`src/rtl/shift_seq_monitor_pkg.sv`:
```
// Shared types, default sizing and helpers for the shift-register sequence monitor.
package shift_mon_pkg;

  typedef enum logic [1:0] {
    IDLE  = 2'd0,
    LEARN = 2'd1,
    CHECK = 2'd2
  } state_t;

  localparam int DEF_WIDTH      = 4;
  localparam int DEF_MAX_PERIOD = 16;
  localparam int DEF_ERR_LIMIT  = 2;
  localparam int DEF_CNT_W      = 8;

  localparam int IDX_W = $clog2(DEF_MAX_PERIOD);
  localparam int PER_W = IDX_W + 1;

  // Increment that sticks at max_v instead of wrapping.
  function automatic int unsigned sat_inc(input int unsigned v, input int unsigned max_v);
    return (v >= max_v) ? max_v : v + 1;
  endfunction

endpackage

```
`src/rtl/shift_seq_monitor_if.sv`:
```
// Sample stream from the shift register plus the monitor's status outputs.
interface shift_mon_if
  import shift_mon_pkg::*;
#(
  parameter int WIDTH      = DEF_WIDTH,
  parameter int CNT_W      = DEF_CNT_W
);

  logic [WIDTH-1:0] q_in;
  logic             q_valid;
  logic             locked;
  logic [PER_W-1:0] period;
  logic [IDX_W-1:0] seq_idx;
  logic             mismatch;
  logic             overflow;
  logic [CNT_W-1:0] err_count;

  modport master (
    output q_in, q_valid,
    input  locked, period, seq_idx, mismatch, overflow, err_count
  );

  modport slave (
    input  q_in, q_valid,
    output locked, period, seq_idx, mismatch, overflow, err_count
  );

endinterface

```
`src/rtl/shift_seq_monitor_seq_table.sv`:
```
// Learned-sequence storage: one synchronous write port, one combinational read port.
module seq_table #(
  parameter int WIDTH = 4,
  parameter int DEPTH = 16
) (
  input  logic                     clk,
  input  logic                     we,
  input  logic [$clog2(DEPTH)-1:0] waddr,
  input  logic [WIDTH-1:0]         wdata,
  input  logic [$clog2(DEPTH)-1:0] raddr,
  output logic [WIDTH-1:0]         rdata
);

  logic [WIDTH-1:0] mem [DEPTH];

  always_ff @(posedge clk) begin
    if (we) begin
      mem[waddr] <= wdata;
    end
  end

  assign rdata = mem[raddr];

endmodule

```
`src/rtl/shift_seq_monitor.sv`:
```
// Learns the repeating pattern of a 4-bit shift register, then locks and checks each new sample.
module shift_seq_monitor
  import shift_mon_pkg::*;
#(
  parameter int WIDTH      = DEF_WIDTH,
  parameter int MAX_PERIOD = DEF_MAX_PERIOD,
  parameter int ERR_LIMIT  = DEF_ERR_LIMIT,
  parameter int CNT_W      = DEF_CNT_W
) (
  input  logic       clk,
  input  logic       CLR,
  shift_mon_if.slave mon
);

  localparam int          RUN_W   = $clog2(ERR_LIMIT + 1);
  localparam int unsigned CNT_MAX = (32'd1 << CNT_W) - 32'd1;

  state_t           state, state_n;
  logic [WIDTH-1:0] anchor, anchor_n;
  logic [PER_W-1:0] len, len_n;
  logic [RUN_W-1:0] run, run_n, run_inc;
  logic             locked_r, locked_n;
  logic [PER_W-1:0] period_r, period_n;
  logic [IDX_W-1:0] idx_r, idx_n, nxt_idx;
  logic             mm_r, mm_n;
  logic             ovf_r, ovf_n;
  logic [CNT_W-1:0] err_r, err_n;

  logic             we;
  logic [IDX_W-1:0] waddr;
  logic [WIDTH-1:0] wdata;
  logic [WIDTH-1:0] rdata;

  // Wrap by comparing against the learned period, avoiding a modulo.
  assign nxt_idx = (({1'b0, idx_r} + PER_W'(1)) == period_r) ? '0 : idx_r + IDX_W'(1);
  assign run_inc = run + RUN_W'(1);

  seq_table #(
    .WIDTH (WIDTH),
    .DEPTH (MAX_PERIOD)
  ) u_table (
    .clk   (clk),
    .we    (we & ~CLR),
    .waddr (waddr),
    .wdata (wdata),
    .raddr (nxt_idx),
    .rdata (rdata)
  );

  always_comb begin
    state_n  = state;
    anchor_n = anchor;
    len_n    = len;
    run_n    = run;
    locked_n = locked_r;
    period_n = period_r;
    idx_n    = idx_r;
    mm_n     = 1'b0;
    ovf_n    = ovf_r;
    err_n    = err_r;
    we       = 1'b0;
    waddr    = '0;
    wdata    = mon.q_in;

    if (mon.q_valid) begin
      case (state)
        IDLE: begin
          anchor_n = mon.q_in;
          we       = 1'b1;
          len_n    = PER_W'(1);
          state_n  = LEARN;
        end
        LEARN: begin
          if (mon.q_in == anchor) begin
            period_n = len;
            idx_n    = '0;
            locked_n = 1'b1;
            ovf_n    = 1'b0;
            run_n    = '0;
            state_n  = CHECK;
          end else if (len == PER_W'(MAX_PERIOD)) begin
            ovf_n    = 1'b1;
            anchor_n = mon.q_in;
            we       = 1'b1;
            len_n    = PER_W'(1);
          end else begin
            we    = 1'b1;
            waddr = len[IDX_W-1:0];
            len_n = len + PER_W'(1);
          end
        end
        CHECK: begin
          idx_n = nxt_idx;
          if (mon.q_in == rdata) begin
            run_n = '0;
          end else begin
            mm_n  = 1'b1;
            err_n = CNT_W'(sat_inc(int'(err_r), CNT_MAX));
            run_n = run_inc;
            // Too many back-to-back misses: treat this sample as the new anchor.
            if (run_inc == RUN_W'(ERR_LIMIT)) begin
              locked_n = 1'b0;
              period_n = '0;
              idx_n    = '0;
              run_n    = '0;
              anchor_n = mon.q_in;
              we       = 1'b1;
              len_n    = PER_W'(1);
              state_n  = LEARN;
            end
          end
        end
        default: state_n = IDLE;
      endcase
    end
  end

  always_ff @(posedge clk) begin
    if (CLR) begin
      state    <= IDLE;
      anchor   <= '0;
      len      <= '0;
      run      <= '0;
      locked_r <= 1'b0;
      period_r <= '0;
      idx_r    <= '0;
      mm_r     <= 1'b0;
      ovf_r    <= 1'b0;
      err_r    <= '0;
    end else begin
      state    <= state_n;
      anchor   <= anchor_n;
      len      <= len_n;
      run      <= run_n;
      locked_r <= locked_n;
      period_r <= period_n;
      idx_r    <= idx_n;
      mm_r     <= mm_n;
      ovf_r    <= ovf_n;
      err_r    <= err_n;
    end
  end

  assign mon.locked    = locked_r;
  assign mon.period    = period_r;
  assign mon.seq_idx   = idx_r;
  assign mon.mismatch  = mm_r;
  assign mon.overflow  = ovf_r;
  assign mon.err_count = err_r;

endmodule

```
`src/flat_wrapper.sv`:
```
// flat-port wrapper written by rule: the top's interface ports become plain ports
module shift_seq_monitor_flat import shift_mon_pkg::*;
#(
  parameter int WIDTH      = DEF_WIDTH,
  parameter int MAX_PERIOD = DEF_MAX_PERIOD,
  parameter int ERR_LIMIT  = DEF_ERR_LIMIT,
  parameter int CNT_W      = DEF_CNT_W
)
  (clk, CLR, mon_q_in, mon_q_valid, mon_locked, mon_period, mon_seq_idx, mon_mismatch, mon_overflow, mon_err_count);
  shift_mon_if #(.WIDTH(WIDTH), .CNT_W(CNT_W)) mon_i ();
  input  logic clk;
  input  logic CLR;
  input wire logic [$bits(mon_i.q_in)-1:0] mon_q_in;
  input wire logic [$bits(mon_i.q_valid)-1:0] mon_q_valid;
  output wire logic [$bits(mon_i.locked)-1:0] mon_locked;
  output wire logic [$bits(mon_i.period)-1:0] mon_period;
  output wire logic [$bits(mon_i.seq_idx)-1:0] mon_seq_idx;
  output wire logic [$bits(mon_i.mismatch)-1:0] mon_mismatch;
  output wire logic [$bits(mon_i.overflow)-1:0] mon_overflow;
  output wire logic [$bits(mon_i.err_count)-1:0] mon_err_count;
  assign mon_i.q_in = mon_q_in;
  assign mon_i.q_valid = mon_q_valid;
  assign mon_locked = mon_i.locked;
  assign mon_period = mon_i.period;
  assign mon_seq_idx = mon_i.seq_idx;
  assign mon_mismatch = mon_i.mismatch;
  assign mon_overflow = mon_i.overflow;
  assign mon_err_count = mon_i.err_count;
  shift_seq_monitor #(.WIDTH(WIDTH), .MAX_PERIOD(MAX_PERIOD), .ERR_LIMIT(ERR_LIMIT), .CNT_W(CNT_W)) u_core (.clk(clk), .CLR(CLR), .mon(mon_i));
endmodule
```
`config.mk`:
```
export PLATFORM = ihp-sg13g2
export DESIGN_NAME = shift_seq_monitor_flat
export DESIGN_NICKNAME = d
export VERILOG_FILES = /design/src/rtl/shift_seq_monitor_pkg.sv /design/src/rtl/shift_seq_monitor_if.sv /design/src/rtl/shift_seq_monitor_seq_table.sv /design/src/rtl/shift_seq_monitor.sv /design/src/flat_wrapper.sv
export SDC_FILE = /design/constraint.sdc
export NUM_CORES = 1
export LEC_CHECK = 0
export BUFFER_PORTS_ARGS = -buffer_cell sg13g2_buf_2
export CAP_MARGIN = 15
export CORE_AREA = 18 18 146 149
export DETAILED_ROUTE_END_ITERATION = 6
export DIE_AREA = 0 0 164 167
export PLACE_DENSITY_LB_ADDON = 0.1
export REMOVE_ABC_BUFFERS = 1
export SYNTH_ARGS = -nofsm -noshare
export SYNTH_HDL_FRONTEND = slang
export SYNTH_SLANG_ARGS = --single-unit
```
`constraint.sdc`:
```
create_clock -name clk -period 2.58 [get_ports clk]
set_clock_uncertainty 0.05 [all_clocks]
set_input_delay 0.129 -clock clk [delete_from_list [all_inputs] [get_ports clk]]
set_output_delay 0.129 -clock clk [all_outputs]
set_load 0.005 [all_outputs]
```
==> run_results.csv, run 1 <==
group,metric,value,unit
status,status,"finished, violations left",
status,violations,"max-fanout violations",
sta,hold_violations,0,
placement,placement.cell_area,10500,um^2
detailed_routing,dr.pass1.iters,5,
detailed_routing,drt_iter0_markers,232,
layout,fin_area,11100,um^2
floorplanning,start_util,59.3,%
sta,hold_slack,0.0221,ns
yosys,synth.yosys.seq_area_share,48.9,%
critical_path,crit_family,"compound AO/OA/AOI/OAI gates",
detailed_routing,ant_nets,0,
sta,slew_violations,0,
layout,layout.cells.non_filler,677,
cts,clock_sinks,97,
critical_path,end_kind,"register",
grt,antenna_found_initial,0,
critical_path,required,2.75,ns
floorplanning,num_rows,34,
grt,grt_max_degree,17,
cts,cts_buffer_depth,2,
placement,dpl.cell_count,638,
critical_path,timing.critical_path.buf_inv,2,
yosys,synth_seq_cells,97,
power,pwr_density_cell,286,nW/um^2
cts,cts_root_buffer,"buf_4",
detailed_routing,vias,4098,
yosys,synth_warnings,1,
yosys,netlist_instances,522,
yosys,syn_area,9730,um^2
run,max-cap-violations,0,
detailed_routing,routed_wl,17600,um
layout,antenna_cells,0,
sta,drv_fanout,1,
floorplanning,die_x,164,um
cts,cts.reportedPaths.clkPinSlew,0.04,ns
floorplanning,die_area,27400,um^2
power,p_leak,0.394,uW
critical_path,r2r_cells,12,
sta,worst_slew_pin_slew,0.486,ns
critical_path,worstSetupStartpointType,"register",
critical_path,critical_path_depth,12,
detailed_routing,drt-wirelength-per-cell,26.1,um
min_path,whs_path_depth,2,
critical_path,crit_fanout,7,
layout,drive_gt1_share,8.86,%
floorplanning,io-pin-count,27,
layout,syn2layout_area_growth,13.6,%
yosys,postSynthAreaPerCell,18.6,um^2
power,totalPowerFinal,3160,uW
min_path,hold_class,"input pin to register",
critical_path,crit_chain,"buf_1 -> buf_2 -> mux2_1 -> a22oi_1 -> nand2b_1 -> a21o_1 -> a221oi_1 -> xnor2_1 -> a221oi_1 -> o21ai_1 -> nand3b_1 -> mux2_1",
critical_path,path_class,"register to register",
floorplanning,die_h,167,um
cts,cts_made_buffers,17,
placement,hpwl,13600,um
sta,fmax,0.411,GHz
grt,overflow,0,
power,vdd_drop_max,0.00455,V
cts,insertion_delay,0.34,ns
sta,setup_ws,0.146,ns
floorplanning,coreArea,16400,um^2
sta,slew_headroom,80.6,%
critical_path,crit_slowest_cell,"nand3b_1",
layout,layout.nets,671,
critical_path,crit_arrival,2.60,ns
detailed_routing,viasPerCell,6.05,
placement,io_buffers,26,
grt,gr-usage-all-layers,9.14,%
sta,fin_crit,2.43,ns
grt,grt_pass1_vias,4300,
sta,fin_crit_sh,94.4,%
critical_path,cpPeakStageDelay,0.33,ns
detailed_routing,drc,0,
grt,grt_pass1_wl,28400,um
yosys,synth_area_leader_cell,"dfrbpq_1",
cts,cts_tree,"done",
placement,gp_congestion,0.465,
yosys,ys_types,39,
cts,htree_levels,4,
placement,pre_cts_ws,0.0794,ns
floorplanning,tapCellCount,0,
sta,setup_violations,0,
yosys,synth_top_area_share,48.9,%
yosys,ys_top_cells_by_area,"dfrbpq_1 49%, mux2_1 17%, buf_1 2.2%",
## layer usage
| metal | vias up | global-route usage, % | wire, um |
|---|---|---|---|
| Metal3 | 114 | 14.6 | 7760 |
| Metal1 | 2112 | - | - |
| Metal4 | 5 | 0.326 | 667 |
| Metal2 | 1867 | 22.4 | 9170 |
| Metal5 | - | 0 | 46 |
## area by class of cell
cell class	count	area, um^2
clock inverters	15	81.6
repair buffers	74	604
clock buffers	17	392
flip-flops and latches	97	4750
tie cells	97	704
fillers	765	5360
multi-input cells	356	4400
inverters	21	116
## final timing paths
check	from	end	slack, ns
min	mon_q_in[3]	u_core.u_table.mem[0][3]$_DFFE_PP_	0.02
min reg2reg	u_core.run[1]$_SDFFE_PP0P_	u_core.run[1]$_SDFFE_PP0P_	0.24
max	u_core.mon.seq_idx[2]$_SDFFE_PP0P_	u_core.u_table.mem[0][0]$_DFFE_PP_	0.15
max reg2reg	u_core.mon.seq_idx[2]$_SDFFE_PP0P_	u_core.u_table.mem[0][0]$_DFFE_PP_	0.15
## cells in the final DEF (no fill, tap or decap), drive strengths merged
master | Yosys | final
nand2 | 24 | 24
and2 | 13 | 13
or3 | 3 | 3
nor3 | 18 | 18
a22oi | 11 | 11
or4 | 3 | 3
inv | 21 | 36
xnor2 | 2 | 2
nand3 | 12 | 12
tiehi | 1 | 97
nor2 | 25 | 25
nand2b | 15 | 15
and3 | 8 | 8
a21o | 16 | 16
nand3b | 7 | 7
a21oi | 25 | 25
a221oi | 11 | 11
dlygate4sd3 | 0 | 1
dfrbpq | 97 | 97
nor2b | 24 | 24
or2 | 7 | 7
buf | 47 | 90
xor2 | 8 | 8
o21ai | 19 | 19
nor4 | 4 | 4
nand4 | 4 | 4
mux4 | 3 | 3
and4 | 4 | 4
mux2 | 90 | 90
## kinds of logic after synthesis
family / share of synthesized area [%]
simple gates: 16.5
flops: 48.9
mux: 18.0
compound gates: 9.19
buf+inv: 5.86
xor+xnor: 1.49
other cells: 0.0746
## timing repair
action / CTS / global route
endpoints found under the setup margin: 0 / 20
resized for setup: 0 / 5
hold buffers: 1 / 0
hold endpoints to repair: 1 / 0
setup buffers: 0 / 6
## sequential cells by signal, indices dropped and copies added (netlist names)
signal	cells
u_core.mon.period	5
u_core.anchor	4
u_core.mon.overflow	1
u_core.run	2
u_core.len	5
u_core.u_table.mem	64
u_core.mon.locked	1
u_core.mon.err_count	8
u_core.mon.seq_idx	4
u_core.mon.mismatch	1
u_core.state	2
## synth_stat cells (all sizes together)
cell / n
xor2: 8
tiehi: 1
nand4: 4
or2: 7
a21o: 16
xnor2: 2
a22oi: 11
nor2b: 24
and2: 13
nand2: 24
nor3: 18
nor2: 25
o21ai: 19
dfrbpq: 97
a21oi: 25
inv: 21
nor4: 4
a221oi: 11
nand2b: 15
buf: 47
mux2: 90
nand3: 12
or3: 3
mux4: 3
or4: 3
and4: 4
nand3b: 7
and3: 8
## report_power, final
part           internal [uW]  switching [uW]
registers               2090            17.4
logic                   81.7            91.6
clock network            486             390
## per-stage QoR
| step | setup TNS, ns | utilization [%] |
|---|---|---|
| floorplan | -5.05 | - |
| global placement | 0 | 64.0 |
| detailed placement | 0 | 64.0 |
| CTS | 0 | 67.0 |
| global route | -0.00750 | 67.3 |
| finish | 0 | 67.3 |
No activity file was read; power rests on OpenSTA's default activity.
==> run 2: changes to the inputs <==
--- a/config.mk
+++ b/config.mk
@@ -7,9 +7,9 @@
 export LEC_CHECK = 0
 export BUFFER_PORTS_ARGS = -buffer_cell sg13g2_buf_2
 export CAP_MARGIN = 15
-export CORE_AREA = 18 18 146 149
+export CORE_AREA = 18 18 153 142
 export DETAILED_ROUTE_END_ITERATION = 6
-export DIE_AREA = 0 0 164 167
+export DIE_AREA = 0 0 171 160
 export PLACE_DENSITY_LB_ADDON = 0.1
 export REMOVE_ABC_BUFFERS = 1
 export SYNTH_ARGS = -nofsm -noshare
==> run 2 against run 1 <==
Wire length shrank 2.3%. Via count is 0.22% lower. Highest routed layer unchanged. Total power is 0.18% higher. Sequential share of layout area hardly changed. Fmax grew 0.16%. Design area hardly changed. Clock-buffer cell count unchanged. Non-clock buffer count down 4. The flow still finishes with violations (max-fanout violations). Largest cell class unchanged. Critical path depth rose by 1. Largest power group unchanged. Global-route usage fell by 0.38 points. Combinational power increased by 3%. Utilization rose by 0.61 points.
==> run_results.csv, run 2 (synthesis results as in run 1) <==
group,metric,value,unit
critical_path,required,2.73,ns
placement,hpwl,13400,um
detailed_routing,drt_iter0_markers,261,
critical_path,r2r-start,"u_core.mon.seq_idx[2]$_SDFFE_PP0P_",
sta,drv_fanout,1,
floorplanning,coreArea,16300,um^2
sta,slew_headroom,77.9,%
cts,cts_root_buffer,"buf_4",
grt,antenna_found_initial,0,
cts,cts_buffer_depth,2,
layout,layout.nets,667,
cts,insertion_delay,0.34,ns
layout,syn2layout_area_growth,13.6,%
layout,regMostFlops,"u_core.u_table.mem",
sta,hold_violations,0,
critical_path,ff2ff_setup_slack,0.15,ns
critical_path,path_class,"register to register",
power,vdd_drop_max,0.00482,V
sta,hold_slack,0.0298,ns
critical_path,r2r_cells,13,
floorplanning,io-pin-count,27,
grt,grt_pass1_wl,27200,um
cts,htree_levels,4,
floorplanning,die_x,171,um
layout,antenna_cells,0,
floorplanning,start_util,59.8,%
min_path,whs_path_depth,2,
sta,slew_violations,0,
run,max-cap-violations,0,
detailed_routing,routed_wl,17200,um
layout,layout_common_cells,"97 x dfrbpq_1, 97 x tiehi, 89 x mux2_1",
detailed_routing,drc,0,
sta,fin_crit_sh,94.2,%
critical_path,reg2reg_to,"u_core.mon.err_count[6]$_SDFFE_PP0P_",
layout,fin_area,11000,um^2
sta,setup_violations,0,
cts,cts.reportedPaths.clkPinSlew,0.04,ns
sta,worst_slew_pin_slew,0.555,ns
critical_path,crit_fanout,7,
cts,cts_tree,"done",
critical_path,end_kind,"register",
detailed_routing,ant_nets,0,
min_path,hold_end,"u_core.u_table.mem[14][0]$_DFFE_PP_",
sta,fin_crit,2.43,ns
critical_path,worstSetupStartpointType,"register",
grt,gr-usage-all-layers,8.76,%
min_path,hold_class,"input pin to register",
power,pwr_density_cell,286,nW/um^2
placement,placement.cell_area,10500,um^2
floorplanning,die_h,160,um
floorplanning,tapCellCount,0,
floorplanning,die_area,27400,um^2
cts,cts_made_buffers,17,
min_path,min_from,"mon_q_in[0]",
status,violations,"max-fanout violations",
floorplanning,num_rows,32,
sta,fmax,0.411,GHz
status,status,"finished, violations left",
layout,largest_register_ffs,64,
grt,grt_pass1_vias,4126,
cts,clock_sinks,97,
detailed_routing,dr.pass1.iters,4,
power,p_leak,0.382,uW
layout,drive_gt1_share,8.62,%
detailed_routing,vias,4089,
layout,nFillCells,780,
placement,gp_congestion,0.457,
detailed_routing,drt-wirelength-per-cell,25.6,um
detailed_routing,viasPerCell,6.08,
grt,overflow,0,
critical_path,crit_path_start,"u_core.mon.seq_idx[2]$_SDFFE_PP0P_",
grt,grt_max_degree,17,
critical_path,crit_arrival,2.58,ns
placement,io_buffers,26,
## run 2: cell types whose count changed in the layout (fill, tap and decap cells not counted)
cell	previous run	this run
nor2b_2	1	0
buf_2	32	28
nor2_1	23	22
dlygate4sd3_1	1	3
nor2b_1	23	24
buf_4	1	3
buf_1	41	37
nor2_2	2	3
## run 2: timing repair
item | 4_1_cts | 5_1_grt
hold buffers | 2 | 1
resized for setup | 0 | 4
setup buffers | 0 | 5
endpoints found under the hold margin | 2 | 2
setup endpoints to repair | 0 | 21
## run 2: layout make-up
class                      count  area (um^2)  area share (%)
multi-input combinational    356         4400            39.8
clock inverter                15         81.6           0.739
inverter                      21          116            1.05
tie                           97          704            6.37
clock buffer                  17          392            3.55
sequential                    97         4750            43.0
timing repair buffer          70          601            5.44
## run 2: power by group
group	internal [uW]	switching (uW)
combinational	83.8	94.0
clock	486	389
sequential	2090	19.6
total	2660	503
## run 2: how the worst max path moves through the flow
| stage | end | cells after the start |
|---|---|---|
| final | u_core.mon.err_count[6]$_SDFFE_PP0P_ | 13 |
| after global routing | u_core.anchor[2]$_SDFFE_PP0P_ | 12 |
| after CTS | u_core.mon.locked$_SDFFE_PP0P_ | 14 |
| after detailed placement | u_core.mon.err_count[6]$_SDFFE_PP0P_ | 13 |
| after global placement | u_core.mon.locked$_SDFFE_PP0P_ | 14 |
| after floorplan | u_core.u_table.mem[0][0]$_DFFE_PP_ | 11 |
## run 2: per-layer routing
metal | vias to the layer above | routed length (um) | GRT usage [%]
Metal1 | 2097 | - | -
Metal2 | 1872 | 9240 | 22.2
Metal3 | 118 | 7390 | 13.6
Metal4 | 2 | 600 | 0.0651
Metal5 | - | 4 | 0
## run 2: through the flow
stage / utilization [%] / TNS, ns / std cells / worst slack (ns) / total power, uW
floorplan: - / -5.05 / 571 / -0.317 / 2240
CTS: 67.5 / 0 / 667 / 0.0756 / 3170
finish: 68.0 / 0 / 673 / 0.149 / 3160
global placement: 64.4 / 0 / 633 / 0.177 / 2300
detailed placement: 64.4 / 0 / 633 / 0.0849 / 2300
global route: 68.0 / -0.00591 / 673 / -0.00347 / 3260
## run 2: worst max-delay path: stages (launching register included)
cell	delay (ns)
dfrbpq_1	0.28
xor2_1	0.21
mux2_2	0.24
a21o_2	0.19
a221oi_1	0.16
nor3_1	0.06
a221oi_1	0.19
nand2b_1	0.11
a221oi_1	0.12
buf_2	0.14
nor3_2	0.17
buf_1	0.14
nand3_1	0.09
a221oi_1	0.16
